[config.mk]
export PLATFORM = ihp-sg13g2
export DESIGN_NAME = hubris_boot_loader
export DESIGN_NICKNAME = d
export VERILOG_FILES = /design/src/rtl/hubris_boot_loader.sv
export SDC_FILE = /design/constraint.sdc
export NUM_CORES = 1
export LEC_CHECK = 0
export BUFFER_PORTS_ARGS = -buffer_cell sg13g2_buf_2
export CORE_ASPECT_RATIO = 1.4
export CORE_UTILIZATION = 55
export DETAILED_ROUTE_END_ITERATION = 6
export PLACE_DENSITY = 0.83
export RECOVER_POWER = 25
export SETUP_SLACK_MARGIN = 0.1
export SYNTH_ARGS = -nofsm -noshare
export SYNTH_HDL_FRONTEND = slang
export SYNTH_SLANG_ARGS = --single-unit
export TNS_END_PERCENT = 5
[constraint.sdc]
create_clock -name clk -period 2.5 [get_ports clk]
set_input_delay 0.75 -clock clk [delete_from_list [all_inputs] [get_ports clk]]
set_output_delay 0.75 -clock clk [all_outputs]
set_load 0.1 [all_outputs]
[src/rtl/hubris_boot_loader.sv]
// -----------------------------------------------------------------------------
// hubris_boot_loader
//
// Start-up sequencer for the Hubris core. While loading, it keeps the core in
// reset and owns memory port A. It receives a framed image from the UART RX
// byte FIFO and writes it word by word into unified memory starting at
// BASE_ADDR. Once the checksum is verified, it returns port A to the core and
// releases core reset.
//
// Frame format (every field is 32-bit little-endian):
//   LEN (N words) | N payload words | CSUM (sum of payload words mod 2^32)
//
// Handshake (valid/ready): a byte is consumed on a rising clk edge where
// in_valid && in_ready. The producer holds in_data stable while in_valid=1 and
// in_ready=0. in_ready never depends on in_valid.
//
// Ports:
//   clk, reset       clock; synchronous active-high reset
//   in_valid/in_data RX byte stream; in_ready accepts a byte
//   mem_sel          1 = loader owns port A, 0 = core owns it
//   mem_en/we/addr/din  port A write interface (active only in WRITE)
//   core_reset       active-high reset to the Hubris core
//   load_done        image loaded and verified (RUN)
//   load_error       sticky failure flag (ERR); error_code gives the cause:
//                    01 = length too large, 10 = checksum, 11 = timeout
//   words_loaded     number of payload words written so far
// -----------------------------------------------------------------------------
module hubris_boot_loader #(
    parameter logic [31:0] BASE_ADDR      = 32'h0000_0000,
    parameter int          MAX_WORDS      = 4096,
    parameter int          CNT_W          = 16,
    parameter int          TIMEOUT_CYCLES = 5_000_000
) (
    input  logic             clk,
    input  logic             reset,
    input  logic             in_valid,
    input  logic [7:0]       in_data,
    output logic             in_ready,
    output logic             mem_sel,
    output logic             mem_en,
    output logic [3:0]       mem_we,
    output logic [31:0]      mem_addr,
    output logic [31:0]      mem_din,
    output logic             core_reset,
    output logic             load_done,
    output logic             load_error,
    output logic [1:0]       error_code,
    output logic [CNT_W-1:0] words_loaded
);

    localparam logic [2:0] ST_LEN   = 3'd0;
    localparam logic [2:0] ST_LOAD  = 3'd1;
    localparam logic [2:0] ST_WRITE = 3'd2;
    localparam logic [2:0] ST_CSUM  = 3'd3;
    localparam logic [2:0] ST_RUN   = 3'd4;
    localparam logic [2:0] ST_ERR   = 3'd5;

    localparam logic [1:0]  ERR_LEN  = 2'b01;
    localparam logic [1:0]  ERR_CSUM = 2'b10;
    localparam logic [1:0]  ERR_TMO  = 2'b11;

    localparam logic [31:0] MAX_WORDS_W = 32'(MAX_WORDS);
    // Last count value before expiry; the transition to ERR happens on the
    // edge where the counter would otherwise reach TIMEOUT_CYCLES.
    localparam logic [31:0] TMO_LAST    = 32'(TIMEOUT_CYCLES - 1);
    localparam bit          TMO_EN      = (TIMEOUT_CYCLES != 0);

    logic [2:0]       state_q, state_d;
    logic [1:0]       byte_idx_q, byte_idx_d;
    logic [23:0]      asm_q, asm_d;        // lower three bytes of the word being assembled
    logic [31:0]      wr_word_q, wr_word_d;
    logic [CNT_W-1:0] len_q, len_d;
    logic [CNT_W-1:0] words_q, words_d;
    logic [31:0]      csum_q, csum_d;
    logic [31:0]      tmo_q, tmo_d;
    logic             started_q, started_d;
    logic [1:0]       err_q, err_d;

    logic             accepting;
    logic             hs;
    logic             word_done;
    logic [31:0]      full_word;
    logic [CNT_W-1:0] words_inc;
    logic             tmo_run;
    logic             tmo_hit;

    assign accepting = (state_q == ST_LEN) || (state_q == ST_LOAD) || (state_q == ST_CSUM);
    assign hs        = in_valid && accepting;
    assign word_done = hs && (byte_idx_q == 2'd3);
    assign full_word = {in_data, asm_q};
    assign words_inc = words_q + 1'b1;

    // The timer idles until the first byte of a frame. It counts only in the
    // byte-accepting states, and only on cycles without a handshake.
    assign tmo_run = TMO_EN && started_q && accepting && !hs;
    assign tmo_hit = tmo_run && (tmo_q == TMO_LAST);

    always_comb begin
        state_d    = state_q;
        byte_idx_d = byte_idx_q;
        asm_d      = asm_q;
        wr_word_d  = wr_word_q;
        len_d      = len_q;
        words_d    = words_q;
        csum_d     = csum_q;
        tmo_d      = tmo_q;
        started_d  = started_q;
        err_d      = err_q;

        if (hs) begin
            byte_idx_d = byte_idx_q + 2'd1;
            started_d  = 1'b1;
            tmo_d      = '0;
            case (byte_idx_q)
                2'd0:    asm_d[7:0]   = in_data;
                2'd1:    asm_d[15:8]  = in_data;
                2'd2:    asm_d[23:16] = in_data;
                default: asm_d        = asm_q;
            endcase
        end else if (tmo_run) begin
            tmo_d = tmo_q + 32'd1;
        end

        case (state_q)
            ST_LEN: begin
                if (word_done) begin
                    len_d = full_word[CNT_W-1:0];
                    if (full_word > MAX_WORDS_W) begin
                        state_d = ST_ERR;
                        err_d   = ERR_LEN;
                    end else if (full_word == 32'd0) begin
                        state_d = ST_CSUM;
                    end else begin
                        state_d = ST_LOAD;
                    end
                end
            end
            ST_LOAD: begin
                if (word_done) begin
                    wr_word_d = full_word;
                    state_d   = ST_WRITE;
                end
            end
            ST_WRITE: begin
                csum_d  = csum_q + wr_word_q;
                words_d = words_inc;
                state_d = (words_inc == len_q) ? ST_CSUM : ST_LOAD;
            end
            ST_CSUM: begin
                if (word_done) begin
                    if (full_word == csum_q) begin
                        state_d = ST_RUN;
                    end else begin
                        state_d = ST_ERR;
                        err_d   = ERR_CSUM;
                    end
                end
            end
            default: begin
                state_d = state_q;  // RUN and ERR are terminal until reset
            end
        endcase

        // tmo_hit implies no handshake this cycle, so it never competes with
        // a word-completion decision above.
        if (tmo_hit) begin
            state_d = ST_ERR;
            err_d   = ERR_TMO;
        end
    end

    always_ff @(posedge clk) begin
        if (reset) begin
            state_q    <= ST_LEN;
            byte_idx_q <= '0;
            asm_q      <= '0;
            wr_word_q  <= '0;
            len_q      <= '0;
            words_q    <= '0;
            csum_q     <= '0;
            tmo_q      <= '0;
            started_q  <= 1'b0;
            err_q      <= '0;
        end else begin
            state_q    <= state_d;
            byte_idx_q <= byte_idx_d;
            asm_q      <= asm_d;
            wr_word_q  <= wr_word_d;
            len_q      <= len_d;
            words_q    <= words_d;
            csum_q     <= csum_d;
            tmo_q      <= tmo_d;
            started_q  <= started_d;
            err_q      <= err_d;
        end
    end

    // Port-A drive is gated to WRITE, so address and data stay at zero in
    // every other state, even when BASE_ADDR is non-zero.
    assign in_ready     = accepting;
    assign mem_en       = (state_q == ST_WRITE);
    assign mem_we       = (state_q == ST_WRITE) ? 4'hF : 4'h0;
    assign mem_addr     = (state_q == ST_WRITE) ? (BASE_ADDR + 32'({words_q, 2'b00})) : 32'd0;
    assign mem_din      = (state_q == ST_WRITE) ? wr_word_q : 32'd0;
    assign mem_sel      = (state_q != ST_RUN);
    assign core_reset   = (state_q != ST_RUN);
    assign load_done    = (state_q == ST_RUN);
    assign load_error   = (state_q == ST_ERR);
    assign error_code   = err_q;
    assign words_loaded = words_q;

endmodule

Word-level counts from Yosys, hierarchy flattened
Cells that the tools add are included.

Register bits: 160. Bits in latches: 0. Memory bits (writable): 0. Bits in read-only memories: 0. Input bits: 11. Logic and storage cells: 80. Memories: 0.

$add $sub $neg: 4. Multiply operators: 0. Div/mod/pow operators: 0. $lt $le $gt $ge: 1. Equality and inequality tests: 20. Shift operators: 0. Muxes and demuxes: 18. Bitwise operators: 0. Reductions and logical operators: 24.

Operators by type and width (count): 32-bit by 1-bit adder with 32-bit output, second input constant (1); 32-bit adder (1); 32-bit by 23-bit == test with 1-bit output, second input constant (1); 32-bit == test (1); 32-bit by 13-bit > comparator with 1-bit output, second input constant (1); 32-bit logical NOT (1); 32-bit 2-to-1 mux (1); 18-bit 2-to-1 mux (1); 16-bit by 1-bit adder with 16-bit output, second input constant (1); 16-bit == test (1); 3-bit 2-to-1 mux (5); 3-bit != test, second input constant (5); 2-bit 2-to-1 mux (7); 3-bit one-hot mux with 4 select lines (1); 2-bit AND reduction (5); 4-bit AND reduction (2); 3-bit by 2-bit == test with 1-bit output, second input constant (2); 3-bit == test, second input constant (2); 2-bit != test, second input constant (3); 1-bit logical AND (5); 5-bit AND reduction (1); 5-bit nonzero test (1); 2-bit == test, second input constant (2); 4-bit 2-to-1 mux (1); other kinds (13) (15).

Longest topological paths before layout
Gate-level depths: netlist (run 1).

Depth in word-level cells: 9. Depth in mapped cells: 15.

Least setup slack after synthesis (run 1)
OpenSTA, ideal clock, no wires.

Path kind: register to output. Start point: register state_q[1]. End point: output port mem_din[20]. Arrival time: 1.864 ns. Path slack: -0.114 ns. Cell stages (with the launch flop): 10. Buffers on the path: 4. Cell sequence: dfrbpq_1 -> buf_2 -> inv_1 -> nor2_1 -> nand2_1 -> inv_1 -> buf_1 -> buf_1 -> buf_1 -> and2_1.

Cells in the longest elaborated chain, start to end: 2.

RTL lines: from (decl) (RTL line 68) `logic [2:0] state_q, state_d;`; from (signal assigned) (RTL line 185) `state_q <= state_d;`; 3-bit by 2-bit == test with 1-bit output; named net mem_en (RTL line 40) `output logic mem_en,`; 32-bit 2-to-1 mux (RTL line 204) `assign mem_din = (state_q == ST_WRITE) ? wr_word_q : 32'd0;`; to (decl) (RTL line 43) `output logic [31:0] mem_din,`.

The timed path passes the listed nets, and every way through them passes these cells.

Worst setup path in the final report (run 1)
Start point: register state_q[1]. End point: output port mem_din[2].

Cells in the longest elaborated chain, start to end: 2.

RTL lines (RTL line): 3-bit by 2-bit == test with 1-bit output (204); 32-bit 2-to-1 mux (204).

No other way between the ends.

==> results of run 1 <==
-- cell families after synthesis --
family / Yosys count
buf+inv: 178
compound gates: 196
other cells: 2
simple gates: 626
xor+xnor: 146
mux: 11
flops: 160
-- layer usage --
metal	vias up	GRT usage [%]
Metal3	433	14.44
Metal5	-	0
Metal4	2	0.5418
Metal2	4194	29.03
Metal1	4747	-
-- layout make-up --
type                       count  area (um2)  area share [%]
sequential                   160        7840           33.98
timing repair buffer         169        2780           12.05
clock buffer                  49        1504           6.518
tie                          176        1277           5.535
inverter                      26       152.4          0.6605
multi-input combinational    979        9522           41.26
-- synthesized netlist by cell type (all sizes together) (15+ instances only) --
| cell | n |
|---|---|
| nand2 | 206 |
| dfrbpq | 160 |
| nor2 | 155 |
| buf | 152 |
| a21oi | 108 |
| xnor2 | 95 |
| and2 | 61 |
| xor2 | 51 |
| o21ai | 46 |
| nand3 | 41 |
| nand4 | 30 |
| nor3 | 28 |
| inv | 26 |
| nor4 | 25 |
| nand2b | 19 |
| or2 | 16 |
| a22oi | 15 |
-- final timing paths --
| path | to | slack (ps) | depth (start not counted) |
|---|---|---|---|
| worst min register to register | len_q[11]$_SDFFE_PP0P_ | 300 | 2 |
| worst min-delay path | len_q[11]$_SDFFE_PP0P_ | 300 | 2 |
| worst max-delay path | mem_din[2] | 210 | 7 |
| worst max register to register | wr_word_q[11]$_SDFFE_PP0P_ | 290 | 10 |
-- sequential cells by signal (all words and copies together) (netlist names) --
name	count
asm_q	24
words_loaded	16
tmo_q	32
state_q	3
started_q	1
csum_q	32
len_q	16
byte_idx_q	2
wr_word_q	32
error_code	2
-- power by group through the flow --
| stage | combinational, mW | sequential (mW) | clock (mW) |
|---|---|---|---|
| 2_1_floorplan | 0.193 | 3.55 | 0 |
| 3_3_place_gp | 0.228 | 3.56 | 0 |
| 3_5_place_dp | 0.231 | 3.56 | 0 |
| 4_1_cts | 0.233 | 3.53 | 2.77 |
| 5_1_grt | 0.265 | 3.53 | 2.89 |
| 6_report | 0.241 | 3.53 | 2.76 |
-- per-stage QoR --
stage                     instance area, um2  cells
after floorplan                        19960   1493
after global placement                 21550   1508
after detailed placement               21560   1510
after CTS                              23100   1559
after global routing                   23080   1559
final                                  23080   1559
-- critical path, delay by kind of cell, from the launching register on --
family	cells	cell delay (ps)
buffers and inverters	4	650
AND/OR/NAND/NOR	3	290
flip-flops	1	220
==> qor.json, run 1 <==
{
  "hpwlAfterDp": {"value": 28640, "unit": "um"},
  "synth_area": {"value": 0.01869, "unit": "mm2"},
  "critical_path.startpoint": {"value": "state_q[1]$_SDFFE_PP0P_"},
  "netSwitchingFraction": {"value": 16.54, "unit": "%"},
  "cts.root.buffer_cell": {"value": "buf_8"},
  "fraction_of_synthesized_cell_area_in_xor_and_xnor_cells": {"value": 11.34, "unit": "%"},
  "fp.dieH": {"value": 253.1, "unit": "um"},
  "power.share.combinational": {"value": 3.7, "unit": "%"},
  "crit_type": {"value": "register to output port"},
  "power.share.clock": {"value": 42.2, "unit": "%"},
  "netlist_instances": {"value": 1319},
  "worst_setup_path_end_kind": {"value": "output port"},
  "total_power": {"value": 6.531, "unit": "mW"},
  "route.final.wire_length": {"value": 38150, "unit": "um"},
  "timing.final.hold_violations": {"value": 0},
  "synth_seq_area_share": {"value": 41.94, "unit": "%"},
  "detailroute.via_count": {"value": 9376},
  "post_synth_main_area_contributors": {"value": "dfrbpq_1, nand2_1, xnor2_1, nor2_1, a21oi_1"},
  "ys_types": {"value": 36},
  "yosys-mux-area-fraction": {"value": 1.068, "unit": "%"},
  "cts.htree.levels": {"value": 5},
  "cts.repair.resized": {"value": 12},
  "power_switching": {"value": 1.081, "unit": "mW"},
  "final.setup.tns": {"value": 0, "unit": "ps"},
  "top_level_ports": {"value": 103},
  "post_synth.cell_area_avg": {"value": 14.17, "unit": "um2"},
  "cp_slowest_stage_delay": {"value": 230, "unit": "ps"},
  "antenna_found_initial": {"value": 0},
  "finalWorstPathRequiredPeriod": {"value": 2293, "unit": "ps"},
  "sequentialPowerShare": {"value": 54.1, "unit": "%"},
  "fin_util": {"value": 68.87, "unit": "%"},
  "dominant_combinational_cell_family_by_area_after_synthesis": {"value": "simple AND/OR/NAND/NOR gates"},
  "cts_hold_buf": {"value": 0},
  "drt_pass1_iterations": {"value": 5},
  "crit_path_frequent_cell": {"value": "buf_2"},
  "numCtsBuffers": {"value": 49},
  "num_tap_cells": {"value": 0},
  "setup_viol": {"value": 0},
  "yosys_warnings": {"value": 1},
  "synth_largest_area_cell": {"value": "dfrbpq_1"},
  "final_critical_path_setup_slack": {"value": 207.1, "unit": "ps"},
  "synth_top_area_share": {"value": 41.94, "unit": "%"},
  "worst_ep_arrival_time": {"value": 1540, "unit": "ps"},
  "hp-start": {"value": "len_q[11]$_SDFFE_PP0P_"},
  "crit_path_cell_trace": {"value": "inv_2, nor2_2, nand2_1, buf_2, buf_1, nor2_1, buf_2"},
  "highest_signal_layer_in_the_routed_design": {"value": "Metal5"},
  "antenna_cells_inserted": {"value": 0},
  "dieArea": {"value": 0.04829, "unit": "mm2"},
  "synth_top_flop_cell": {"value": "dfrbpq_1"},
  "cell_internal_pwr": {"value": 5.450, "unit": "mW"},
  "postRouteAntennaNets": {"value": 0},
  "drv_cap": {"value": 0},
  "finalWeightedCongestion": {"value": 0.5363},
  "drv_fanout": {"value": 1},
  "place.port_buffers": {"value": 86},
  "register_bit_count_reported_by_yosys": {"value": 160},
  "timing.hold.worst.class": {"value": "register to register"},
  "pwr_density_cell": {"value": 283.0, "unit": "mW/mm2"},
  "post-route-drc-count": {"value": 0},
  "core_area": {"value": 0.03351, "unit": "mm2"},
  "grt_first_pass_wirelength": {"value": 60640, "unit": "um"},
  "critPathLaunchType": {"value": "register"},
  "clk-insertion-delay-late": {"value": 370, "unit": "ps"},
  "worst_hold_slack": {"value": 302.2, "unit": "ps"},
  "cp.required": {"value": 1750, "unit": "ps"},
  "fmaxAchievable": {"value": 436.1, "unit": "MHz"},
  "leakagePower": {"value": 820.3, "unit": "nW"},
  "filler_cell_count": {"value": 1551},
  "grt_overflow_total": {"value": 0},
  "wl_per_cell": {"value": 24.47, "unit": "um"},
  "fin_crit_sh": {"value": 91.72, "unit": "%"},
  "number_of_post_cts_setup_repair_buffers": {"value": 0},
  "vdd_drop_max": {"value": 4.281, "unit": "mV"},
  "synth_simple_gate_area_share": {"value": 28.29, "unit": "%"},
  "dr_wl_metal4": {"value": 2841, "unit": "um"},
  "areaGrowthSynthToFinish": {"value": 23.46, "unit": "%"},
  "final_common_cell": {"value": "nand2_1"},
  "clkSlewWorstSetupHoldPaths": {"value": 20, "unit": "ps"},
  "worstReg2RegStart": {"value": "state_q[0]$_SDFFE_PP0P_"},
  "wl_metal3": {"value": 15050, "unit": "um"},
  "floorplan.die.width": {"value": 190.8, "unit": "um"},
  "max_slew.worst_pin.slew": {"value": 508.0, "unit": "ps"},
  "design.final.nets": {"value": 1572},
  "critical_path_peak_fanout": {"value": 8},
  "clkSinkCount": {"value": 160},
  "wl_metal2": {"value": 20260, "unit": "um"},
  "max_slew_margin": {"value": 79.74, "unit": "%"},
  "report.final.slew_viol_count": {"value": 0},
  "run_status": {"value": "finished, violations left"},
  "grt_setup_unrepaired": {"value": "no"},
  "preCtsSetupSlack": {"value": 49.93, "unit": "ps"},
  "initial_utilization": {"value": 55.78, "unit": "%"},
  "violations": {"value": "fanout limit"},
  "drive_gt1_share": {"value": 8.852, "unit": "%"},
  "track_usage": {"value": 10.62, "unit": "%"},
  "number_of_global_route_vias_before_repair": {"value": 9022},
  "tritoncts": {"value": "built"},
  "floorplan.rows": {"value": 57},
  "synth_compound_gate_area_share": {"value": 10.31, "unit": "%"},
  "dr.first_iter.drc_count": {"value": 779},
  "maximum_number_of_pins_on_one_net_before_global_route_repair": {"value": 17},
  "fin_skew": {"value": 6.650, "unit": "ps"},
  "top_library_cells_by_usage_in_the_layout_fill_and_taps_aside": {"value": "nand2_1, tiehi, dfrbpq_1"},
  "crit_path_top_delay_cell": {"value": "buf_2"},
  "post_drt_via_cell_ratio": {"value": 6.014},
  "cts_max_path_buffers": {"value": 3}
}
No activity file was read; power rests on OpenSTA's default activity.
==> run 2: changes to the inputs <==
==> constraint.sdc (replaced) <==
create_clock -name clk -period 2 [get_ports clk]
set_input_delay 0.6 -clock clk [delete_from_list [all_inputs] [get_ports clk]]
set_output_delay 0.6 -clock clk [all_outputs]
set_load 0.1 [all_outputs]
==> qor.json, run 2 (synthesis results as in run 1) <==
{
  "run_status": {"value": "finished, violations left"},
  "violations": {"value": "fanout limit"},
  "worstReg2RegEnd": {"value": "csum_q[30]$_SDFFE_PP0P_"},
  "antenna_found_initial": {"value": 0},
  "worst_setup_path_end_kind": {"value": "register"},
  "critPathLaunchType": {"value": "register"},
  "floorplan.die.width": {"value": 190.8, "unit": "um"},
  "wl_per_cell": {"value": 24.71, "unit": "um"},
  "cts_max_path_buffers": {"value": 3},
  "max_slew.worst_pin.slew": {"value": 322.8, "unit": "ps"},
  "drt_pass1_iterations": {"value": 5},
  "drv_fanout": {"value": 1},
  "place.port_buffers": {"value": 86},
  "total_power": {"value": 8.215, "unit": "mW"},
  "floorplan.rows": {"value": 57},
  "grt_first_pass_wirelength": {"value": 61950, "unit": "um"},
  "drive_gt1_share": {"value": 15.13, "unit": "%"},
  "num_tap_cells": {"value": 0},
  "number_of_global_route_vias_before_repair": {"value": 9235},
  "design.final.nets": {"value": 1665},
  "tritoncts": {"value": "built"},
  "setup_viol": {"value": 0},
  "cts_hold_buf": {"value": 0},
  "crit_path_cell_trace": {"value": "inv_2, nor2_2, nand2_2, inv_4, buf_8, buf_8, and2_2, buf_1, buf_1, buf_1, buf_1, buf_1, buf_1, buf_1, buf_1, buf_1, buf_1, buf_1, mux2_1, xnor2_1, nor2_1"},
  "hp-start": {"value": "len_q[13]$_SDFFE_PP0P_"},
  "fin_crit_sh": {"value": 98.31, "unit": "%"},
  "cp_slowest_stage_delay": {"value": 200, "unit": "ps"},
  "crit_path_frequent_cell": {"value": "buf_1"},
  "final.setup.tns": {"value": 0, "unit": "ps"},
  "dr.first_iter.drc_count": {"value": 844},
  "route.final.wire_length": {"value": 40810, "unit": "um"},
  "max_slew_margin": {"value": 87.12, "unit": "%"},
  "grt_setup_unrepaired": {"value": "yes"},
  "dieArea": {"value": 0.04829, "unit": "mm2"},
  "grt_overflow_total": {"value": 0},
  "netSwitchingFraction": {"value": 16.73, "unit": "%"},
  "timing.hold.worst.class": {"value": "register to register"},
  "post_drt_via_cell_ratio": {"value": 6.008},
  "hold_path_end": {"value": "len_q[13]$_SDFFE_PP0P_"},
  "maximum_number_of_pins_on_one_net_before_global_route_repair": {"value": 17},
  "clk-insertion-delay-late": {"value": 380, "unit": "ps"},
  "crit_type": {"value": "register to register"},
  "timing.final.hold_violations": {"value": 0},
  "core_area": {"value": 0.03351, "unit": "mm2"},
  "critical_path_peak_fanout": {"value": 7},
  "worstReg2RegStart": {"value": "state_q[1]$_SDFFE_PP0P_"},
  "rr_worst_depth": {"value": 21},
  "worst_ep_arrival_time": {"value": 2230, "unit": "ps"},
  "top_library_cells_by_usage_in_the_layout_fill_and_taps_aside": {"value": "nand2_1, tiehi, dfrbpq_1"},
  "clkSlewWorstSetupHoldPaths": {"value": 30, "unit": "ps"},
  "report.final.slew_viol_count": {"value": 0},
  "areaGrowthSynthToFinish": {"value": 33.12, "unit": "%"},
  "cp.required": {"value": 2260, "unit": "ps"},
  "fin_skew": {"value": 18.16, "unit": "ps"},
  "post-route-drc-count": {"value": 0},
  "antenna_cells_inserted": {"value": 0},
  "critPathBufInv": {"value": 15},
  "finalWorstPathRequiredPeriod": {"value": 1966, "unit": "ps"},
  "track_usage": {"value": 10.84, "unit": "%"},
  "cts.root.buffer_cell": {"value": "buf_8"},
  "pwr_density_cell": {"value": 330.2, "unit": "mW/mm2"},
  "drv_cap": {"value": 0},
  "crit_path_top_delay_cell": {"value": "dfrbpq_2"},
  "top_level_ports": {"value": 103},
  "numCtsBuffers": {"value": 49},
  "setup.reg_to_reg.worst_slack": {"value": 30, "unit": "ps"},
  "filler_cell_count": {"value": 1350},
  "clkSinkCount": {"value": 160},
  "sequentialPowerShare": {"value": 53.8, "unit": "%"},
  "largest_registers": {"value": "csum_q x32, tmo_q x32, wr_word_q x32"},
  "critical-path-top-delay-family": {"value": "buffers and inverters"},
  "finalWeightedCongestion": {"value": 0.5398},
  "power.share.combinational": {"value": 4.1, "unit": "%"},
  "cts.htree.levels": {"value": 5},
  "vdd_drop_max": {"value": 32.80, "unit": "mV"},
  "hpwlAfterDp": {"value": 29090, "unit": "um"},
  "cell_internal_pwr": {"value": 6.840, "unit": "mW"},
  "leakagePower": {"value": 772.7, "unit": "nW"},
  "detailroute.via_count": {"value": 9925},
  "power.share.clock": {"value": 42.2, "unit": "%"},
  "fmaxAchievable": {"value": 508.6, "unit": "MHz"},
  "hold-path-cell-count": {"value": 2},
  "final_common_cell": {"value": "nand2_1"},
  "initial_utilization": {"value": 55.78, "unit": "%"},
  "postRouteAntennaNets": {"value": 0},
  "power_switching": {"value": 1.374, "unit": "mW"},
  "fp.dieH": {"value": 253.1, "unit": "um"}
}
## run 2: changes by cell type in the layout (fill, tap and decap cells not counted), moves of 9 or more
cell    previous run  this run
and2_1            60        23
and2_2             1        38
buf_1             91       145
buf_16            54        72
buf_2             34        43
buf_8             33        46
## run 2: worst max-delay path by stage
| stage | from | end | slack [ps] | cells past startpoint |
|---|---|---|---|---|
| floorplan | in_valid | tmo_q[29]$_SDFFE_PP0P_ | -320 | 12 |
| CTS | state_q[2]$_SDFFE_PP0P_ | load_error | 50 | 4 |
| global route | state_q[1]$_SDFFE_PP0P_ | csum_q[30]$_SDFFE_PP0P_ | -80 | 21 |
| finish | state_q[1]$_SDFFE_PP0P_ | csum_q[30]$_SDFFE_PP0P_ | 30 | 21 |
| detailed placement | in_valid | tmo_q[29]$_SDFFE_PP0P_ | -230 | 11 |
| global placement | in_valid | tmo_q[29]$_SDFFE_PP0P_ | -170 | 11 |
## run 2: per-layer routing
metal	part of all wire (%)	wire length (um)	GRT usage [%]	vias to the layer above
Metal4	9.4	3837	0.8398	2
Metal5	0.032	13	0	-
Metal1	-	-	-	4947
Metal3	38	15440	14.47	531
Metal2	53	21530	29.67	4445
## run 2: metrics by stage
step	hold slack, ps	utilization (%)	cell area [um2]	setup slack (ps)	std cells
after floorplan	285.7	-	20010	-316.9	1493
after global placement	295.5	66.96	22440	-168.5	1567
after detailed placement	300.5	66.96	22440	-230.7	1567
after CTS	308.0	72.47	24280	51.86	1624
after global routing	323.5	74.25	24880	-78.22	1652
final	308.6	74.25	24880	33.72	1652
## run 2: final cells by class
type	instances	area (um2)	share of cell area (%)
Clock buffer	49	1504	6.045
Inverter	26	156.0	0.6271
Multi-Input combinational cell	979	9729	39.10
Sequential cell	160	7853	31.56
Tie cell	176	1277	5.134
Timing Repair Buffer	262	4362	17.53
## run 2: what timing repair did
item | CTS | global route
endpoints found under the setup margin | 60 | 103
gates resized for setup | 70 | 56
setup buffers | 8 | 28
pin swaps | 3 | 34
## run 2: power by group through the flow
| stage | Combinational [mW] | Clock [mW] | Sequential [mW] |
|---|---|---|---|
| final | 0.336 | 3.46 | 4.42 |
| after floorplan | 0.244 | 0 | 4.44 |
| after detailed placement | 0.302 | 0 | 4.45 |
| after global placement | 0.298 | 0 | 4.45 |
| after CTS | 0.312 | 3.48 | 4.41 |
| after global routing | 0.364 | 3.63 | 4.42 |
## run 2: worst register-to-register path, delay by kind of cell (launching register included)
family,cells,stage delay [ps]
buffers and inverters,15,1080
and+or+nand+nor,4,360
DFF,1,200
muxes,1,110
xor gates and xnor gates,1,90
==> run 3: changes to the inputs <==
--- a/config.mk
+++ b/config.mk
@@ -7,10 +7,11 @@
 export LEC_CHECK = 0
 export BUFFER_PORTS_ARGS = -buffer_cell sg13g2_buf_2
 export CORE_ASPECT_RATIO = 1.4
-export CORE_UTILIZATION = 55
+export CORE_UTILIZATION = 60
 export DETAILED_ROUTE_END_ITERATION = 6
-export PLACE_DENSITY = 0.83
+export PLACE_DENSITY = 0.86
 export RECOVER_POWER = 25
+export REMOVE_ABC_BUFFERS = 1
 export SETUP_SLACK_MARGIN = 0.1
 export SYNTH_ARGS = -nofsm -noshare
 export SYNTH_HDL_FRONTEND = slang
==> constraint.sdc (replaced) <==
create_clock -name clk -period 2.1 [get_ports clk]
set_input_delay 0.63 -clock clk [delete_from_list [all_inputs] [get_ports clk]]
set_output_delay 0.63 -clock clk [all_outputs]
set_load 0.1 [all_outputs]
==> qor.json, run 3 (synthesis results as in run 1) <==
{
  "post_drt_via_cell_ratio": {"value": 6.274},
  "cts.root.buffer_cell": {"value": "buf_8"},
  "crit_type": {"value": "register to register"},
  "fin_util": {"value": 80.13, "unit": "%"},
  "fin_skew": {"value": 11.26, "unit": "ps"},
  "num_tap_cells": {"value": 0},
  "tritoncts": {"value": "built"},
  "route.final.wire_length": {"value": 43310, "unit": "um"},
  "core_area": {"value": 0.03037, "unit": "mm2"},
  "critical_path_peak_fanout": {"value": 7},
  "rr_worst_depth": {"value": 12},
  "setup.reg_to_reg.worst_slack": {"value": 80, "unit": "ps"},
  "fin_crit_sh": {"value": 96.42, "unit": "%"},
  "preCtsSetupSlack": {"value": -175.9, "unit": "ps"},
  "drv_cap": {"value": 0},
  "largest_registers": {"value": "csum_q x32, tmo_q x32, wr_word_q x32"},
  "finalWorstPathRequiredPeriod": {"value": 2025, "unit": "ps"},
  "clk-insertion-delay-late": {"value": 380, "unit": "ps"},
  "numCtsBuffers": {"value": 49},
  "hold-path-cell-count": {"value": 2},
  "cts.htree.levels": {"value": 5},
  "grt_overflow_total": {"value": 0},
  "max_slew_margin": {"value": 82.95, "unit": "%"},
  "maximum_number_of_pins_on_one_net_before_global_route_repair": {"value": 17},
  "hpwlAfterDp": {"value": 29880, "unit": "um"},
  "worst_ep_arrival_time": {"value": 2260, "unit": "ps"},
  "final_critical_path_setup_slack": {"value": 75.26, "unit": "ps"},
  "areaGrowthSynthToFinish": {"value": 30.22, "unit": "%"},
  "highest_signal_layer_in_the_routed_design": {"value": "Metal5"},
  "antenna_cells_inserted": {"value": 0},
  "fp.dieH": {"value": 243.8, "unit": "um"},
  "timing.final.hold_violations": {"value": 0},
  "critPathLaunchType": {"value": "register"},
  "detailroute.via_count": {"value": 10210},
  "run_status": {"value": "finished, violations left"},
  "drv_fanout": {"value": 1},
  "vdd_drop_max": {"value": 10.76, "unit": "mV"},
  "top_level_ports": {"value": 103},
  "pwr_density_cell": {"value": 323.7, "unit": "mW/mm2"},
  "finalWeightedCongestion": {"value": 0.4858},
  "setup_viol": {"value": 0},
  "wl_metal3": {"value": 15480, "unit": "um"},
  "clkSlewWorstSetupHoldPaths": {"value": 30, "unit": "ps"},
  "wl_per_cell": {"value": 26.61, "unit": "um"},
  "cp.required": {"value": 2330, "unit": "ps"},
  "floorplan.rows": {"value": 54},
  "initial_utilization": {"value": 61.54, "unit": "%"},
  "worst_hold_slack": {"value": 306.8, "unit": "ps"},
  "floorplan.die.width": {"value": 184.2, "unit": "um"},
  "design.final.nets": {"value": 1641},
  "wl_metal2": {"value": 22600, "unit": "um"},
  "dieArea": {"value": 0.04491, "unit": "mm2"},
  "number_of_global_route_vias_before_repair": {"value": 9305},
  "worst_setup_path_end_kind": {"value": "register"},
  "postRouteAntennaNets": {"value": 0},
  "dr_wl_metal4": {"value": 5166, "unit": "um"},
  "final_common_cell": {"value": "nand2_1"},
  "grt_first_pass_wirelength": {"value": 63740, "unit": "um"},
  "cts_max_path_buffers": {"value": 3},
  "drt_pass1_iterations": {"value": 5},
  "grt_setup_unrepaired": {"value": "yes"},
  "leakagePower": {"value": 612.1, "unit": "nW"},
  "place.port_buffers": {"value": 86},
  "post-route-drc-count": {"value": 0},
  "fmaxAchievable": {"value": 493.9, "unit": "MHz"},
  "clkSinkCount": {"value": 160},
  "track_usage": {"value": 12.16, "unit": "%"},
  "top_library_cells_by_usage_in_the_layout_fill_and_taps_aside": {"value": "nand2_1, tiehi, dfrbpq_1"},
  "antenna_found_initial": {"value": 0},
  "dr.first_iter.drc_count": {"value": 1164},
  "timing.hold.worst.class": {"value": "register to register"},
  "report.final.slew_viol_count": {"value": 0},
  "max_slew.worst_pin.slew": {"value": 427.5, "unit": "ps"},
  "drive_gt1_share": {"value": 12.35, "unit": "%"},
  "violations": {"value": "fanout limit"},
  "filler_cell_count": {"value": 1065}
}
==> run 3: critical path: stages (launching register included) <==
cell      delay (ps)
dfrbpq_1         230
a22oi_1          180
o21ai_1          130
a221oi_1         160
buf_2            130
o21ai_1          130
a21o_2           210
buf_2            120
a221oi_1         200
or3_1            140
a21oi_1           70
xnor2_1          100
nor2_1            80
==> run 3: per-layer routing <==
layer / vias up / track usage [%]
Metal1: 4901 / -
Metal2: 4599 / 33.89
Metal3: 705 / 15.32
Metal4: 9 / 1.717
Metal5: - / 0
==> run 3: layout make-up <==
type	count	area, um2	share of cell area [%]
repair buffers	238	3910	16.07
inverters	26	154.2	0.6337
flip-flops and latches	160	7844	32.23
tie cells	176	1277	5.248
clock buffers	49	1504	6.180
multi-input cells	979	9649	39.65
==> run 3: final timing paths <==
path,start,end
hold reg to reg,len_q[9]$_SDFFE_PP0P_,len_q[9]$_SDFFE_PP0P_
setup reg to reg,csum_q[1]$_SDFFE_PP0P_,csum_q[29]$_SDFFE_PP0P_
hold / removal,len_q[9]$_SDFFE_PP0P_,len_q[9]$_SDFFE_PP0P_
setup / recovery,csum_q[1]$_SDFFE_PP0P_,csum_q[29]$_SDFFE_PP0P_
==> run 3: timing repair <==
action	CTS	global route
resized for setup	33	71
setup buffers	1	24
pin swaps	1	10
endpoints found under the setup margin	55	72
hold buffers	0	0
==> run 3: power by group <==
| group | total [mW] | switching [mW] | internal [mW] |
|---|---|---|---|
| registers | 4.20 | 0.0331 | 4.17 |
| clock network | 3.35 | 1.09 | 2.26 |
| logic | 0.326 | 0.247 | 0.0790 |
| total | 7.88 | 1.37 | 6.51 |
==> run 3: metrics by stage <==
step | setup TNS (ps) | instance area [um2] | std cells | total power, mW
CTS | 0 | 23880 | 1604 | 7.818
detailed placement | -1532 | 22250 | 1554 | 4.529
finish | 0 | 24340 | 1628 | 7.878
floorplan | -194110 | 18790 | 1341 | 4.410
global placement | -1068 | 22250 | 1554 | 4.522
global route | -40.51 | 24340 | 1628 | 8.042
